**config.mk**
```make
export PLATFORM = ihp-sg13g2
export DESIGN_NAME = cam_sccb_config_flat
export DESIGN_NICKNAME = d
export VERILOG_FILES = /design/src/rtl/cam_sccb_config_if.sv /design/src/rtl/cam_sccb_config.sv /design/src/flat_wrapper.sv
export SDC_FILE = /design/constraint.sdc
export NUM_CORES = 1
export LEC_CHECK = 0
export ABC_AREA = 1
export BUFFER_PORTS_ARGS = -buffer_cell sg13g2_buf_2
export CAP_MARGIN = 20
export CORE_UTILIZATION = 60
export DETAILED_ROUTE_END_ITERATION = 12
export PLACE_DENSITY = 0.87
export SLEW_MARGIN = 10
export SYNTH_ARGS = -nofsm -noshare
export SYNTH_HDL_FRONTEND = slang
export SYNTH_SLANG_ARGS = --single-unit
```
**constraint.sdc**
```tcl
create_clock -name clk -period 1.8 [get_ports clk]
set_input_delay 0.54 -clock clk [delete_from_list [all_inputs] [get_ports clk]]
set_output_delay 0.54 -clock clk [all_outputs]
set_load 0.02 [all_outputs]
```
**src/rtl/cam_sccb_config_if.sv**
```systemverilog
// Bus bundle between the camera configuration sequencer and the top level:
// start/status handshake, registered-ROM table port and the SCCB lines.
interface cam_sccb_config_if #(
   parameter int TAW = 8
);
   logic           start;
   logic [TAW-1:0] rom_addr;
   logic [15:0]    rom_data;
   logic           sccb_scl;
   logic           sccb_sda_o;
   logic           sccb_sda_oe;
   logic           busy;
   logic           done;

   modport master (
      input  start, rom_data,
      output rom_addr, sccb_scl, sccb_sda_o, sccb_sda_oe, busy, done
   );

   modport slave (
      output start, rom_data,
      input  rom_addr, sccb_scl, sccb_sda_o, sccb_sda_oe, busy, done
   );
endinterface

```
**src/rtl/cam_sccb_config.sv**
```systemverilog
// OV7670 configuration sequencer: walks a {reg, data} table and sends each
// entry as a 3-phase SCCB write; 16'hFFFF ends the table, 16'hFFF0 inserts a wait.
//
// state  | meaning
// IDLE   | lines released, waiting for start
// FETCH  | one cycle of registered-ROM latency
// DECODE | classify the table word (end / delay / write)
// START  | start condition, 4 quarters
// BITS   | 27 bit slots x 4 quarters, MSB first
// STOP   | stop condition, 4 quarters
// GAP    | 4 quarters of released bus between writes
// DELAY  | wait DELAY_CYCLES clocks with lines released
// NEXT   | advance the table address or finish at the entry limit
// FIN    | raise done, drop busy
module cam_sccb_config #(
   parameter int          CLK_DIV      = 63,
   parameter int          TAW          = 8,
   parameter int          MAX_ENTRIES  = 256,
   parameter int          DELAY_CYCLES = 250000,
   parameter logic [7:0]  DEV_ID       = 8'h42
) (
   input  logic                  clk,
   input  logic                  rst,
   cam_sccb_config_if.master     cfg
);
   localparam logic [3:0] S_IDLE   = 4'd0;
   localparam logic [3:0] S_FETCH  = 4'd1;
   localparam logic [3:0] S_DECODE = 4'd2;
   localparam logic [3:0] S_START  = 4'd3;
   localparam logic [3:0] S_BITS   = 4'd4;
   localparam logic [3:0] S_STOP   = 4'd5;
   localparam logic [3:0] S_GAP    = 4'd6;
   localparam logic [3:0] S_DELAY  = 4'd7;
   localparam logic [3:0] S_NEXT   = 4'd8;
   localparam logic [3:0] S_FIN    = 4'd9;

   localparam int QW = (CLK_DIV > 1) ? $clog2(CLK_DIV) : 1;
   localparam int DW = $clog2(DELAY_CYCLES + 1);

   logic [3:0]     r_state;
   logic [QW-1:0]  r_qcnt;
   logic [1:0]     r_q;
   logic [4:0]     r_bit;
   logic [26:0]    r_shift;
   logic [DW-1:0]  r_dcnt;
   logic [TAW-1:0] r_rom_addr;
   logic           r_scl;
   logic           r_sda;
   logic           r_oe;
   logic           r_busy;
   logic           r_done;

   logic           w_tick;
   logic           w_timed;
   logic           w_dc_slot;

   assign w_tick    = (r_qcnt == QW'(CLK_DIV - 1));
   assign w_timed   = (r_state == S_START) || (r_state == S_BITS) ||
                      (r_state == S_STOP)  || (r_state == S_GAP);
   // slots 9, 18 and 27 are the ACK/don't-care positions; bus is released there
   assign w_dc_slot = (r_bit == 5'd8) || (r_bit == 5'd17) || (r_bit == 5'd26);

   // quarter-period counter; held at zero outside the SCCB phases so START begins a fresh quarter
   always_ff @(posedge clk) begin
      if (!rst || !w_timed) begin
         r_qcnt <= '0;
      end else if (w_tick) begin
         r_qcnt <= '0;
      end else begin
         r_qcnt <= r_qcnt + QW'(1);
      end
   end

   // sequencer FSM; SCCB outputs are set at quarter boundaries for the quarter that follows
   always_ff @(posedge clk) begin
      if (!rst) begin
         r_state    <= S_IDLE;
         r_q        <= 2'd0;
         r_bit      <= 5'd0;
         r_shift    <= '0;
         r_dcnt     <= '0;
         r_rom_addr <= '0;
         r_scl      <= 1'b1;
         r_sda      <= 1'b1;
         r_oe       <= 1'b0;
         r_busy     <= 1'b0;
         r_done     <= 1'b0;
      end else begin
         case (r_state)
            S_IDLE: begin
               r_scl <= 1'b1;
               r_sda <= 1'b1;
               r_oe  <= 1'b0;
               if (cfg.start) begin
                  r_busy     <= 1'b1;
                  r_done     <= 1'b0;
                  r_rom_addr <= '0;
                  r_state    <= S_FETCH;
               end
            end
            S_FETCH: r_state <= S_DECODE;
            S_DECODE: begin
               if (cfg.rom_data == 16'hFFFF) begin
                  r_state <= S_FIN;
               end else if (cfg.rom_data == 16'hFFF0) begin
                  r_dcnt  <= DW'(DELAY_CYCLES - 1);
                  r_state <= S_DELAY;
               end else begin
                  r_shift <= {DEV_ID, 1'b1, cfg.rom_data[15:8], 1'b1, cfg.rom_data[7:0], 1'b1};
                  r_q     <= 2'd0;
                  r_bit   <= 5'd0;
                  r_scl   <= 1'b1;
                  r_sda   <= 1'b1;
                  r_oe    <= 1'b1;
                  r_state <= S_START;
               end
            end
            S_START: if (w_tick) begin
               r_q <= r_q + 2'd1;
               if (r_q == 2'd1) r_sda <= 1'b0;
               if (r_q == 2'd3) begin
                  r_scl   <= 1'b0;
                  r_state <= S_BITS;
               end
            end
            S_BITS: if (w_tick) begin
               r_q <= r_q + 2'd1;
               case (r_q)
                  2'd0: begin
                     if (w_dc_slot) begin
                        r_oe  <= 1'b0;
                        r_sda <= 1'b1;
                     end else begin
                        r_oe  <= 1'b1;
                        r_sda <= r_shift[26];
                     end
                     r_shift <= {r_shift[25:0], 1'b0};
                  end
                  2'd1: r_scl <= 1'b1;
                  2'd3: begin
                     r_scl <= 1'b0;
                     if (r_bit == 5'd26) r_state <= S_STOP;
                     else                r_bit   <= r_bit + 5'd1;
                  end
                  default: ;
               endcase
            end
            S_STOP: if (w_tick) begin
               r_q <= r_q + 2'd1;
               case (r_q)
                  2'd0: begin
                     r_oe  <= 1'b1;
                     r_sda <= 1'b0;
                  end
                  2'd1: r_scl <= 1'b1;
                  2'd2: r_sda <= 1'b1;
                  default: begin
                     r_oe    <= 1'b0;
                     r_state <= S_GAP;
                  end
               endcase
            end
            S_GAP: if (w_tick) begin
               r_q <= r_q + 2'd1;
               if (r_q == 2'd3) r_state <= S_NEXT;
            end
            S_DELAY: begin
               if (r_dcnt == '0) r_state <= S_NEXT;
               else              r_dcnt  <= r_dcnt - DW'(1);
            end
            S_NEXT: begin
               if (r_rom_addr == TAW'(MAX_ENTRIES - 1)) begin
                  r_state <= S_FIN;
               end else begin
                  r_rom_addr <= r_rom_addr + TAW'(1);
                  r_state    <= S_FETCH;
               end
            end
            S_FIN: begin
               r_busy  <= 1'b0;
               r_done  <= 1'b1;
               r_scl   <= 1'b1;
               r_sda   <= 1'b1;
               r_oe    <= 1'b0;
               r_state <= S_IDLE;
            end
            default: r_state <= S_IDLE;
         endcase
      end
   end

   assign cfg.rom_addr    = r_rom_addr;
   assign cfg.sccb_scl    = r_scl;
   assign cfg.sccb_sda_o  = r_sda;
   assign cfg.sccb_sda_oe = r_oe;
   assign cfg.busy        = r_busy;
   assign cfg.done        = r_done;
endmodule
```
**src/flat_wrapper.sv**
```systemverilog
// flat-port wrapper written by rule: the top's interface ports become plain ports
module cam_sccb_config_flat 
#(
   parameter int          CLK_DIV      = 63,
   parameter int          TAW          = 8,
   parameter int          MAX_ENTRIES  = 256,
   parameter int          DELAY_CYCLES = 250000,
   parameter logic [7:0]  DEV_ID       = 8'h42
)
  (clk, rst, cfg_start, cfg_rom_data, cfg_rom_addr, cfg_sccb_scl, cfg_sccb_sda_o, cfg_sccb_sda_oe, cfg_busy, cfg_done);
  cam_sccb_config_if #(.TAW(TAW)) cfg_i ();
  input  logic clk;
  input  logic rst;
  input wire logic [$bits(cfg_i.start)-1:0] cfg_start;
  input wire logic [$bits(cfg_i.rom_data)-1:0] cfg_rom_data;
  output wire logic [$bits(cfg_i.rom_addr)-1:0] cfg_rom_addr;
  output wire logic [$bits(cfg_i.sccb_scl)-1:0] cfg_sccb_scl;
  output wire logic [$bits(cfg_i.sccb_sda_o)-1:0] cfg_sccb_sda_o;
  output wire logic [$bits(cfg_i.sccb_sda_oe)-1:0] cfg_sccb_sda_oe;
  output wire logic [$bits(cfg_i.busy)-1:0] cfg_busy;
  output wire logic [$bits(cfg_i.done)-1:0] cfg_done;
  assign cfg_i.start = cfg_start;
  assign cfg_i.rom_data = cfg_rom_data;
  assign cfg_rom_addr = cfg_i.rom_addr;
  assign cfg_sccb_scl = cfg_i.sccb_scl;
  assign cfg_sccb_sda_o = cfg_i.sccb_sda_o;
  assign cfg_sccb_sda_oe = cfg_i.sccb_sda_oe;
  assign cfg_busy = cfg_i.busy;
  assign cfg_done = cfg_i.done;
  cam_sccb_config #(.CLK_DIV(CLK_DIV), .TAW(TAW), .MAX_ENTRIES(MAX_ENTRIES), .DELAY_CYCLES(DELAY_CYCLES), .DEV_ID(DEV_ID)) u_core (.clk(clk), .rst(rst), .cfg(cfg_i));
endmodule
```
==> run_results.csv, run 1 <==
group,metric,value,unit
placement,gp_congestion,0.533,
sta,period_minus_slack,1.66,ns
placement,placed_cell_area,8520,µm²
cts,cts_tree,"built",
sta,grt_setup_unrepaired,"no",
logic_synthesis,synthSimpleGateAreaFrac,28.3,%
detailed_routing,drtPass1Iterations,4,
grt,first_global_vias,3934,
cts,clockRootBuffer,"buf_4",
detailed_routing,wl_per_cell,19.1,µm
layout,fillers,585,
critical_path,cp_max_fo,8,
layout,stdcell_area,8950,µm²
cts,cts_made_buffers,17,
floorplan,die_h,149,µm
cts,clk_latency,0.33,ns
grt,grt_overflow,0,
floorplan,start_util,62.4,%
detailed_routing,post_drt_via_cell_ratio,5.67,
detailed_routing,vias,3889,
logic_synthesis,synth_compound_area_share,14.4,%
run_status,failed_checks,"fanout limit",
detailed_routing,drt_iter0_markers,257,
sta,worst_slew_pin_slew,0.343,ns
sta,slew_headroom,86.3,%
floorplan,rows,29,
grt,use_metal4,0,%
logic_synthesis,synth_area_per_cell,14.1,µm²
critical_path,worstSetupPathType,"flip-flop to flip-flop",
grt,metal3_usage,12.7,%
sta,setup_viol_count_final,0,
logic_synthesis,ys_seq_area_share,47.4,%
layout,nets,702,
sta,setup-tns-final,0,ns
floorplan,die_area,22100,µm²
sta,drv_fanout,1,
power,powerDensity,532,nW/µm²
grt,grt_max_degree,17,
detailed_routing,wl,13100,µm
floorplan,die_x,149,µm
logic_synthesis,synth.distinct_cells,32,
placement,pre_cts_slack,0.110,ns
critical_path,max_stage_delay,0.23,ns
power,p_leak,261,nW
logic_synthesis,yosys_register_bits,75,
placement,port_buffers,31,
detailed_routing,ant_nets,0,
cts,clock_sinks,75,
critical_path,crit_arrival,1.87,ns
grt,grt_pass1_wl,22500,µm
logic_synthesis,yosys_warnings,1,
grt,antenna_found_initial,0,
placement,hpwl,10300,µm
run_status,status,"finished with violations",
cts,h-tree-depth,4,
logic_synthesis,synthCells,550,
hold_path,hold_path_class,"flip-flop to flip-flop",
logic_synthesis,synthXorXnorAreaFrac,1.12,%
logic_synthesis,synth_ff_type,"dfrbpq_1",
floorplan,n_tap_cell,0,
critical_path,worstPathCellList,"inv_4 -> nor2_1 -> nand2_2 -> nor2_1 -> inv_4 -> o21ai_1 -> nand2_1 -> nor2_2 -> buf_4 -> buf_2 -> o21ai_1 -> a21oi_1",
cts,clk_path_buf_depth,2,
sta,clock_skew,0.00301,ns
critical_path,endpoint_kind,"flip-flop",
power,ir_drop,8600,µV
floorplan,ios,32,
grt,grt.total_usage,8.65,%
sta,period_share,92.4,%
sta,hold_viol_final,0,
logic_synthesis,synthMuxAreaShare,0,%
layout,drive_gt1_share,10.3,%
logic_synthesis,netlist_area,7750,µm²
grt,busiest_layer,"Metal2",
power,power,0.00476,W
flow_run,maxCapViolCount,0,
layout,n_antenna_cell,0,
detailed_routing,remaining_drc_errors,0,
cts,clk_pin_slew,0.03,ns
sta,clock.fmax,601,MHz
cts,cts_hold_buf,0,
grt,metal2_usage,23.1,%
critical_path,cp.required,2.01,ns
critical_path,cp_slowest_cell,"dfrbpq_1",
sta,slew_violations,0,
sta,layout_setup_ws,0.137,ns
floorplan,fp.coreArea,12400,µm²
layout,syn_to_final_growth,15.6,%
logic_synthesis,synth_comb_area_leader,"simple AND/OR/NAND/NOR gates",
critical_path,crit_path_start_kind,"flip-flop",
==> routing by layer <==
metal | share of wire (%) | wire (µm)
Metal2 | 55 | 7170
Metal3 | 41 | 5410
Metal4 | 4.1 | 542
Metal5 | 0 | 0
==> logic make-up (layout without fill, tap and decap cells) <==
kind of cell / after synthesis / in the layout
DFF: 75 / 75
buffers and inverters: 90 / 152
xor gates and xnor gates: 6 / 6
other: 1 / 75
and+or+nand+nor: 258 / 258
AOI/OAI and AO/OA: 120 / 120
==> worst paths after layout <==
kind,startpoint,to,slack [ns],cells after the start
max,u_core.r_state[2],u_core.r_shift[2],0.14,12
min,u_core.r_qcnt[0],u_core.r_qcnt[0],0.29,1
max reg2reg,u_core.r_state[2],u_core.r_shift[2],0.14,12
min reg2reg,u_core.r_qcnt[0],u_core.r_qcnt[0],0.29,1
==> area by class of cell <==
| cell class | count | area, µm² | area share (%) |
|---|---|---|---|
| Multi-Input combinational cell | 384 | 3390 | 37.9 |
| Inverter | 60 | 343 | 3.83 |
| Clock inverter | 5 | 27.2 | 0.304 |
| Tie cell | 75 | 544 | 6.08 |
| Clock buffer | 17 | 392 | 4.38 |
| Sequential cell | 75 | 3670 | 41.0 |
| Timing Repair Buffer | 70 | 579 | 6.47 |
==> worst max-delay path: cells and delay by family, from the launching register on <==
| family | cells | cell delay [ns] |
|---|---|---|
| simple gates | 5 | 0.62 |
| buf+inv | 4 | 0.38 |
| flops | 1 | 0.23 |
| compound gates | 3 | 0.31 |
==> flip-flops by register name, summed over array words and instances, names as in the netlist <==
signal / flops
u_core.cfg.busy: 1
u_core.cfg.done: 1
u_core.cfg.rom_addr: 8
u_core.cfg.sccb_scl: 1
u_core.cfg.sccb_sda_o: 1
u_core.cfg.sccb_sda_oe: 1
u_core.r_bit: 5
u_core.r_dcnt: 18
u_core.r_q: 2
u_core.r_qcnt: 6
u_core.r_shift: 27
u_core.r_state: 4
==> cells in the final DEF (no fill, tap or decap), types with 2 or more instances in the layout <==
master / Yosys / routed
inv_4: 2 / 2
nand3_1: 20 / 20
o21ai_1: 37 / 37
a221oi_1: 3 / 3
nand2_2: 7 / 7
xnor2_1: 6 / 6
nor2b_1: 33 / 33
buf_2: 6 / 35
inv_2: 3 / 3
a21oi_1: 76 / 76
nand2_1: 71 / 71
nand4_1: 18 / 18
dfrbpq_1: 75 / 75
nor3_1: 33 / 33
nand2b_1: 2 / 2
nor2_1: 60 / 60
buf_1: 15 / 34
buf_4: 5 / 2
nor2_2: 3 / 3
inv_1: 55 / 60
nor4_1: 2 / 2
tiehi: 1 / 75
and2_1: 2 / 2
a22oi_1: 3 / 3
buf_8: 4 / 16
nand3b_1: 2 / 2
==> through the flow <==
step | cells | utilization, % | hold WS [ns]
floorplan | 624 | - | 0.259
global placement | 663 | 68.6 | 0.273
detailed placement | 663 | 68.6 | 0.283
CTS | 685 | 72.0 | 0.294
global route | 686 | 72.1 | 0.321
finish | 686 | 72.1 | 0.293
==> power breakdown <==
| part | switching, W | internal, W | total, W |
|---|---|---|---|
| Clock | 0.000441 | 0.000678 | 0.00112 |
| Sequential | 0.0000939 | 0.00254 | 0.00263 |
| Combinational | 0.000648 | 0.000358 | 0.00101 |
| Total | 0.00118 | 0.00358 | 0.00476 |
==> cell usage after synthesis, types with 2 or more instances <==
cell type	count	area share, %
a221oi_1	3	0.56
inv_4	2	0.28
buf_2	6	0.70
inv_2	3	0.28
buf_4	5	0.94
nand2_1	71	6.7
nor2b_1	33	3.9
nand4_1	18	2.5
nand2b_1	2	0.23
nor4_1	2	0.28
nand3b_1	2	0.33
nor2_2	3	0.42
nor3_1	33	3.9
a21oi_1	76	8.9
a22oi_1	3	0.42
nor2_1	60	5.6
o21ai_1	37	4.3
buf_8	4	1.2
dfrbpq_1	75	47
and2_1	2	0.23
nand3_1	20	2.3
inv_1	55	3.9
nand2_2	7	0.98
buf_1	15	1.4
xnor2_1	6	1.1
==> repair_timing <==
action,4_1_cts,5_1_grt
resized for setup,0,1
setup buffers,0,1
endpoints found under the setup margin,0,11
No activity file was read; power rests on OpenSTA's default activity.
==> inputs of run 2 (changes only) <==
REMOVE_ABC_BUFFERS = 1   (was unset)
==> run_results.csv, run 2 (synthesis gave the netlist of run 1 again) <==
group,metric,value,unit
run_status,status,"finished with violations",
run_status,failed_checks,"fanout limit",
critical_path,cp.required,2.01,ns
sta,drv_fanout,1,
layout,stdcell_count,686,
sta,slew_violations,0,
layout,seq_area,3670,µm²
sta,layout_setup_ws,0.143,ns
cts,cts_tree,"built",
hold_path,hold_path_class,"flip-flop to flip-flop",
placement,placed_cell_area,8530,µm²
cts,cts_hold_buf,0,
critical_path,rrSetupSlack,0.14,ns
layout,multi_input_area,3400,µm²
hold_path,whs_path_depth,1,
floorplan,fp.coreArea,12400,µm²
critical_path,worstSetupPathType,"flip-flop to flip-flop",
sta,setup_viol_count_final,0,
floorplan,die_h,149,µm
layout,nets,702,
power,ir_drop,5310,µV
critical_path,cp_slowest_cell,"dfrbpq_1",
placement,place_inst,664,
critical_path,cp_max_fo,8,
critical_path,max_stage_delay,0.23,ns
hold_path,hold_start,"u_core.r_qcnt[0]",
detailed_routing,metal3WireLength,5220,µm
critical_path,endpoint_kind,"flip-flop",
hold_path,min_to,"u_core.r_qcnt[0]",
layout,drive_gt1_share,10.2,%
layout,stdcell_area,8950,µm²
detailed_routing,wl_metal2,7350,µm
layout,syn_to_final_growth,15.6,%
layout,n_antenna_cell,0,
cts,postCtsSetupBuffers,0,
detailed_routing,post_drt_via_cell_ratio,5.75,
detailed_routing,drt_iter0_markers,224,
placement,pre_cts_slack,0.0763,ns
cts,clk_pin_slew,0.03,ns
sta,hold_viol_final,0,
critical_path,worstPathCellList,"inv_4 -> nor2_1 -> nand2_2 -> nor2_2 -> inv_4 -> o21ai_1 -> nand2_1 -> nor2_2 -> buf_4 -> buf_1 -> o21ai_1 -> a21oi_1",
critical_path,r2r_cells,12,
grt,grt_pass1_wl,22900,µm
critical_path,r2r-end,"u_core.r_shift[6]",
layout,final_common_cell,"a21oi_1",
grt,grt.total_usage,8.90,%
floorplan,die_area,22100,µm²
grt,first_global_vias,3976,
sta,period_share,92.0,%
cts,clk_path_buf_depth,2,
cts,cts_made_buffers,17,
grt,antenna_found_initial,0,
detailed_routing,remaining_drc_errors,0,
floorplan,start_util,62.4,%
grt,grt_max_degree,17,
placement,port_buffers,31,
sta,clock.fmax,604,MHz
layout,final_cell_mix,"a21oi_1, dfrbpq_1, tiehi",
detailed_routing,metal4_wirelength,775,µm
critical_path,crit_path_start_kind,"flip-flop",
detailed_routing,wl,13300,µm
sta,clock_skew,0.0103,ns
sta,slew_headroom,86.1,%
sta,grt_setup_unrepaired,"no",
placement,hpwl,10500,µm
detailed_routing,wl_per_cell,19.4,µm
detailed_routing,drtPass1Iterations,5,
layout,largest_reg_flops,27,
floorplan,n_tap_cell,0,
sta,worst_slew_pin_slew,0.349,ns
critical_path,crit_arrival,1.87,ns
floorplan,ios,32,
sta,setup-tns-final,0,ns
detailed_routing,top_layer,"Metal4",
power,p_leak,260,nW
cts,clockRootBuffer,"buf_4",
placement,gp_congestion,0.510,
flow_run,maxCapViolCount,0,
detailed_routing,ant_nets,0,
cts,clock_sinks,75,
floorplan,die_x,149,µm
layout,regMostFlops,"u_core.r_shift",
cts,clk_latency,0.34,ns
floorplan,rows,29,
layout,fillers,604,
critical_path,crit-reg2reg-launch,"u_core.r_state[2]",
sta,period_minus_slack,1.66,ns
cts,h-tree-depth,4,
power,powerDensity,532,nW/µm²
grt,grt_overflow,0,
detailed_routing,vias,3943,
## run 2: metal layers
metal,GRT usage [%],up-vias
Metal4,1.00,0
Metal2,23.4,1727
Metal3,12.6,145
Metal5,0,-
Metal1,-,2071
## run 2: cell type report
class                   instances  area share, %
flip-flops and latches         75           41.0
multi-input cells             384           37.9
repair buffers                 70           6.42
tie cells                      75           6.08
clock buffers                  17           4.38
inverters                      60           3.83
clock inverters                 5          0.304
## run 2: power breakdown
part	switching (W)	total [W]	internal [W]
logic	0.000660	0.00101	0.000353
registers	0.0000939	0.00263	0.00254
clock network	0.000433	0.00111	0.000678
## run 2: worst max-delay path by stage
stage                 startpoint                 end  slack [ns]  cells after the start
2_1_floorplan  u_core.r_state[2]  u_core.r_shift[18]       -0.87                     11
3_3_place_gp     cfg_rom_data[3]  u_core.r_shift[14]        0.12                     10
3_5_place_dp     cfg_rom_data[3]  u_core.r_shift[14]        0.08                     10
4_1_cts        u_core.r_state[2]  u_core.r_shift[14]        0.08                     12
5_1_grt        u_core.r_state[2]   u_core.r_shift[7]       0.009                     12
6_report       u_core.r_state[2]   u_core.r_shift[6]        0.14                     12
## run 2: worst max-delay path: cells and delay by family, from the launching register on
kind	cells	cell delay, ns
AND/OR/NAND/NOR	5	0.61
buffers and inverters	4	0.40
AO/OA/AOI/OAI	3	0.30
flip-flops	1	0.23
## run 2: repair_timing
item                                   in CTS  in global routing
setup endpoints to repair                   0                 15
gates resized for setup                     0                  2
endpoints found under the hold margin       0                  0
## run 2: through the flow
step | power (W) | util, % | hold WS, ns
floorplan | 0.00333 | - | 0.259
global placement | 0.00359 | 68.7 | 0.272
detailed placement | 0.00364 | 68.7 | 0.281
CTS | 0.00477 | 72.0 | 0.291
global route | 0.00500 | 72.1 | 0.311
finish | 0.00476 | 72.1 | 0.289
==> inputs of run 3 (changes only) <==
--- a/config.mk
+++ b/config.mk
@@ -10,4 +10,5 @@
 export CAP_MARGIN = 20
 export CORE_UTILIZATION = 60
+export CTS_CLUSTER_SIZE = 6
 export DETAILED_ROUTE_END_ITERATION = 12
 export PLACE_DENSITY = 0.87
==> constraint.sdc (replaced) <==
create_clock -name clk -period 1.8 [get_ports clk]
set_input_delay 0.27 -clock clk [delete_from_list [all_inputs] [get_ports clk]]
set_output_delay 0.27 -clock clk [all_outputs]
set_load 0.02 [all_outputs]
==> run_results.csv, run 3 (synthesis gave the netlist of run 1 again) <==
group,metric,value,unit
critical_path,crit_arrival,1.87,ns
detailed_routing,drtPass1Iterations,4,
hold_path,hold_start,"rst",
floorplan,die_x,149,µm
cts,h-tree-depth,4,
power,powerDensity,532,nW/µm²
grt,grt_pass1_wl,21900,µm
detailed_routing,post_drt_via_cell_ratio,5.73,
detailed_routing,drt_iter0_markers,345,
critical_path,startpoint,"u_core.r_state[2]",
grt,grt.total_usage,8.53,%
hold_path,min_to,"u_core.r_shift[15]",
sta,hold_viol_final,0,
sta,period_share,92.6,%
critical_path,rrSetupSlack,0.13,ns
detailed_routing,wl_per_cell,19.3,µm
sta,worst_slew_pin_slew,0.324,ns
floorplan,ios,32,
run_status,failed_checks,"fanout limit",
sta,slew_violations,0,
sta,clock_skew,0.00927,ns
placement,pre_cts_slack,0.177,ns
critical_path,endpoint_kind,"flip-flop",
layout,fillers,618,
cts,clk_pin_slew,0.03,ns
grt,grt_overflow,0,
hold_path,hold_path_class,"primary input to flip-flop",
sta,setup_viol_count_final,0,
critical_path,crit_path_start_kind,"flip-flop",
grt,first_global_vias,3723,
layout,syn_to_final_growth,15.4,%
critical_path,worstSetupPathType,"flip-flop to flip-flop",
power,ir_drop,6500,µV
floorplan,die_h,149,µm
sta,clock.fmax,600,MHz
grt,antenna_found_initial,0,
critical_path,r2r_cells,12,
cts,clockRootBuffer,"buf_4",
floorplan,rows,29,
cts,cts_made_buffers,17,
cts,clk_latency,0.33,ns
flow_run,maxCapViolCount,0,
layout,final_common_cell,"a21oi_1",
sta,drv_fanout,1,
layout,regMostFlops,"u_core.r_shift",
critical_path,cp_max_fo,8,
critical_path,cp.required,2.00,ns
placement,gp_congestion,0.510,
power,power,0.00476,W
detailed_routing,wl,13200,µm
floorplan,n_tap_cell,0,
detailed_routing,vias,3933,
layout,fin_util,72.0,%
critical_path,crit-reg2reg-launch,"u_core.r_state[2]",
critical_path,r2r-end,"u_core.r_shift[5]",
placement,port_buffers,31,
sta,setup-tns-final,0,ns
layout,final_cell_mix,"a21oi_1, dfrbpq_1, tiehi",
cts,cts_tree,"built",
sta,fin_hold_ws,0.170,ns
cts,clk_path_buf_depth,2,
detailed_routing,ant_nets,0,
sta,slew_headroom,87.1,%
floorplan,die_area,22100,µm²
layout,largest_reg_flops,27,
layout,nets,702,
layout,n_antenna_cell,0,
floorplan,fp.coreArea,12400,µm²
grt,grt_max_degree,17,
detailed_routing,remaining_drc_errors,0,
layout,drive_gt1_share,9.77,%
floorplan,start_util,62.4,%
sta,layout_setup_ws,0.134,ns
hold_path,whs_path_depth,3,
power,p_leak,257,nW
sta,period_minus_slack,1.67,ns
run_status,status,"finished with violations",
placement,hpwl,10300,µm
cts,clock_sinks,75,
-- run 3: cell types whose count changed in the layout (fill, tap and decap cells not counted) --
| cell | previous run | this run |
|---|---|---|
| buf_1 | 36 | 38 |
| nor2_2 | 4 | 3 |
| buf_4 | 2 | 1 |
| buf_2 | 33 | 32 |
| nor2_1 | 59 | 60 |
-- run 3: what timing repair did --
item | 4_1_cts | 5_1_grt
hold buffers | 0 | 0
resized for setup | 0 | 0
setup endpoints to repair | 0 | 1
setup buffers | 0 | 2
-- run 3: layout make-up --
type | count | area, µm² | share of cell area (%)
multi-input combinational | 384 | 3390 | 38.0
clock buffer | 17 | 392 | 4.38
sequential | 75 | 3670 | 41.1
tie | 75 | 544 | 6.09
clock inverter | 5 | 27.2 | 0.304
inverter | 60 | 343 | 3.84
timing repair buffer | 70 | 566 | 6.33
-- run 3: worst max path at each step --
stage | to | slack, ns | depth (start not counted)
detailed placement | u_core.r_shift[13] | 0.18 | 12
global route | u_core.r_shift[13] | -0.008 | 11
global placement | u_core.r_shift[14] | 0.25 | 10
CTS | u_core.r_shift[5] | 0.17 | 12
finish | u_core.r_shift[5] | 0.13 | 12
floorplan | u_core.r_shift[18] | -0.87 | 11
-- run 3: worst max-delay path: stages, from the launching register on --
cell and delay (ns):
dfrbpq_1 0.23, inv_4 0.05, nor2_1 0.12, nand2_2 0.11, nor2_1 0.15, inv_4 0.06, o21ai_1 0.13, nand2_1 0.09
nor2_2 0.12, buf_2 0.14, buf_1 0.17, o21ai_1 0.09, a21oi_1 0.09
-- run 3: report_power, final --
group | switching [W] | total (W) | internal [W]
combinational | 0.000654 | 0.00100 | 0.000349
sequential | 0.0000938 | 0.00263 | 0.00254
clock | 0.000443 | 0.00112 | 0.000677
-- run 3: routing by layer --
layer / track usage (%) / vias up / routed length [µm]
Metal5: 0 / - / 0
Metal4: 0.500 / 0 / 801
Metal3: 11.7 / 125 / 5140
Metal2: 23.3 / 1738 / 7310
Metal1: - / 2070 / -
-- run 3: stage by stage --
step                      area [µm²]  instances
after global placement          8510        662
after detailed placement        8510        662
after CTS                       8930        684
after global routing            8940        686
final                           8940        686
after floorplan                 7950        594
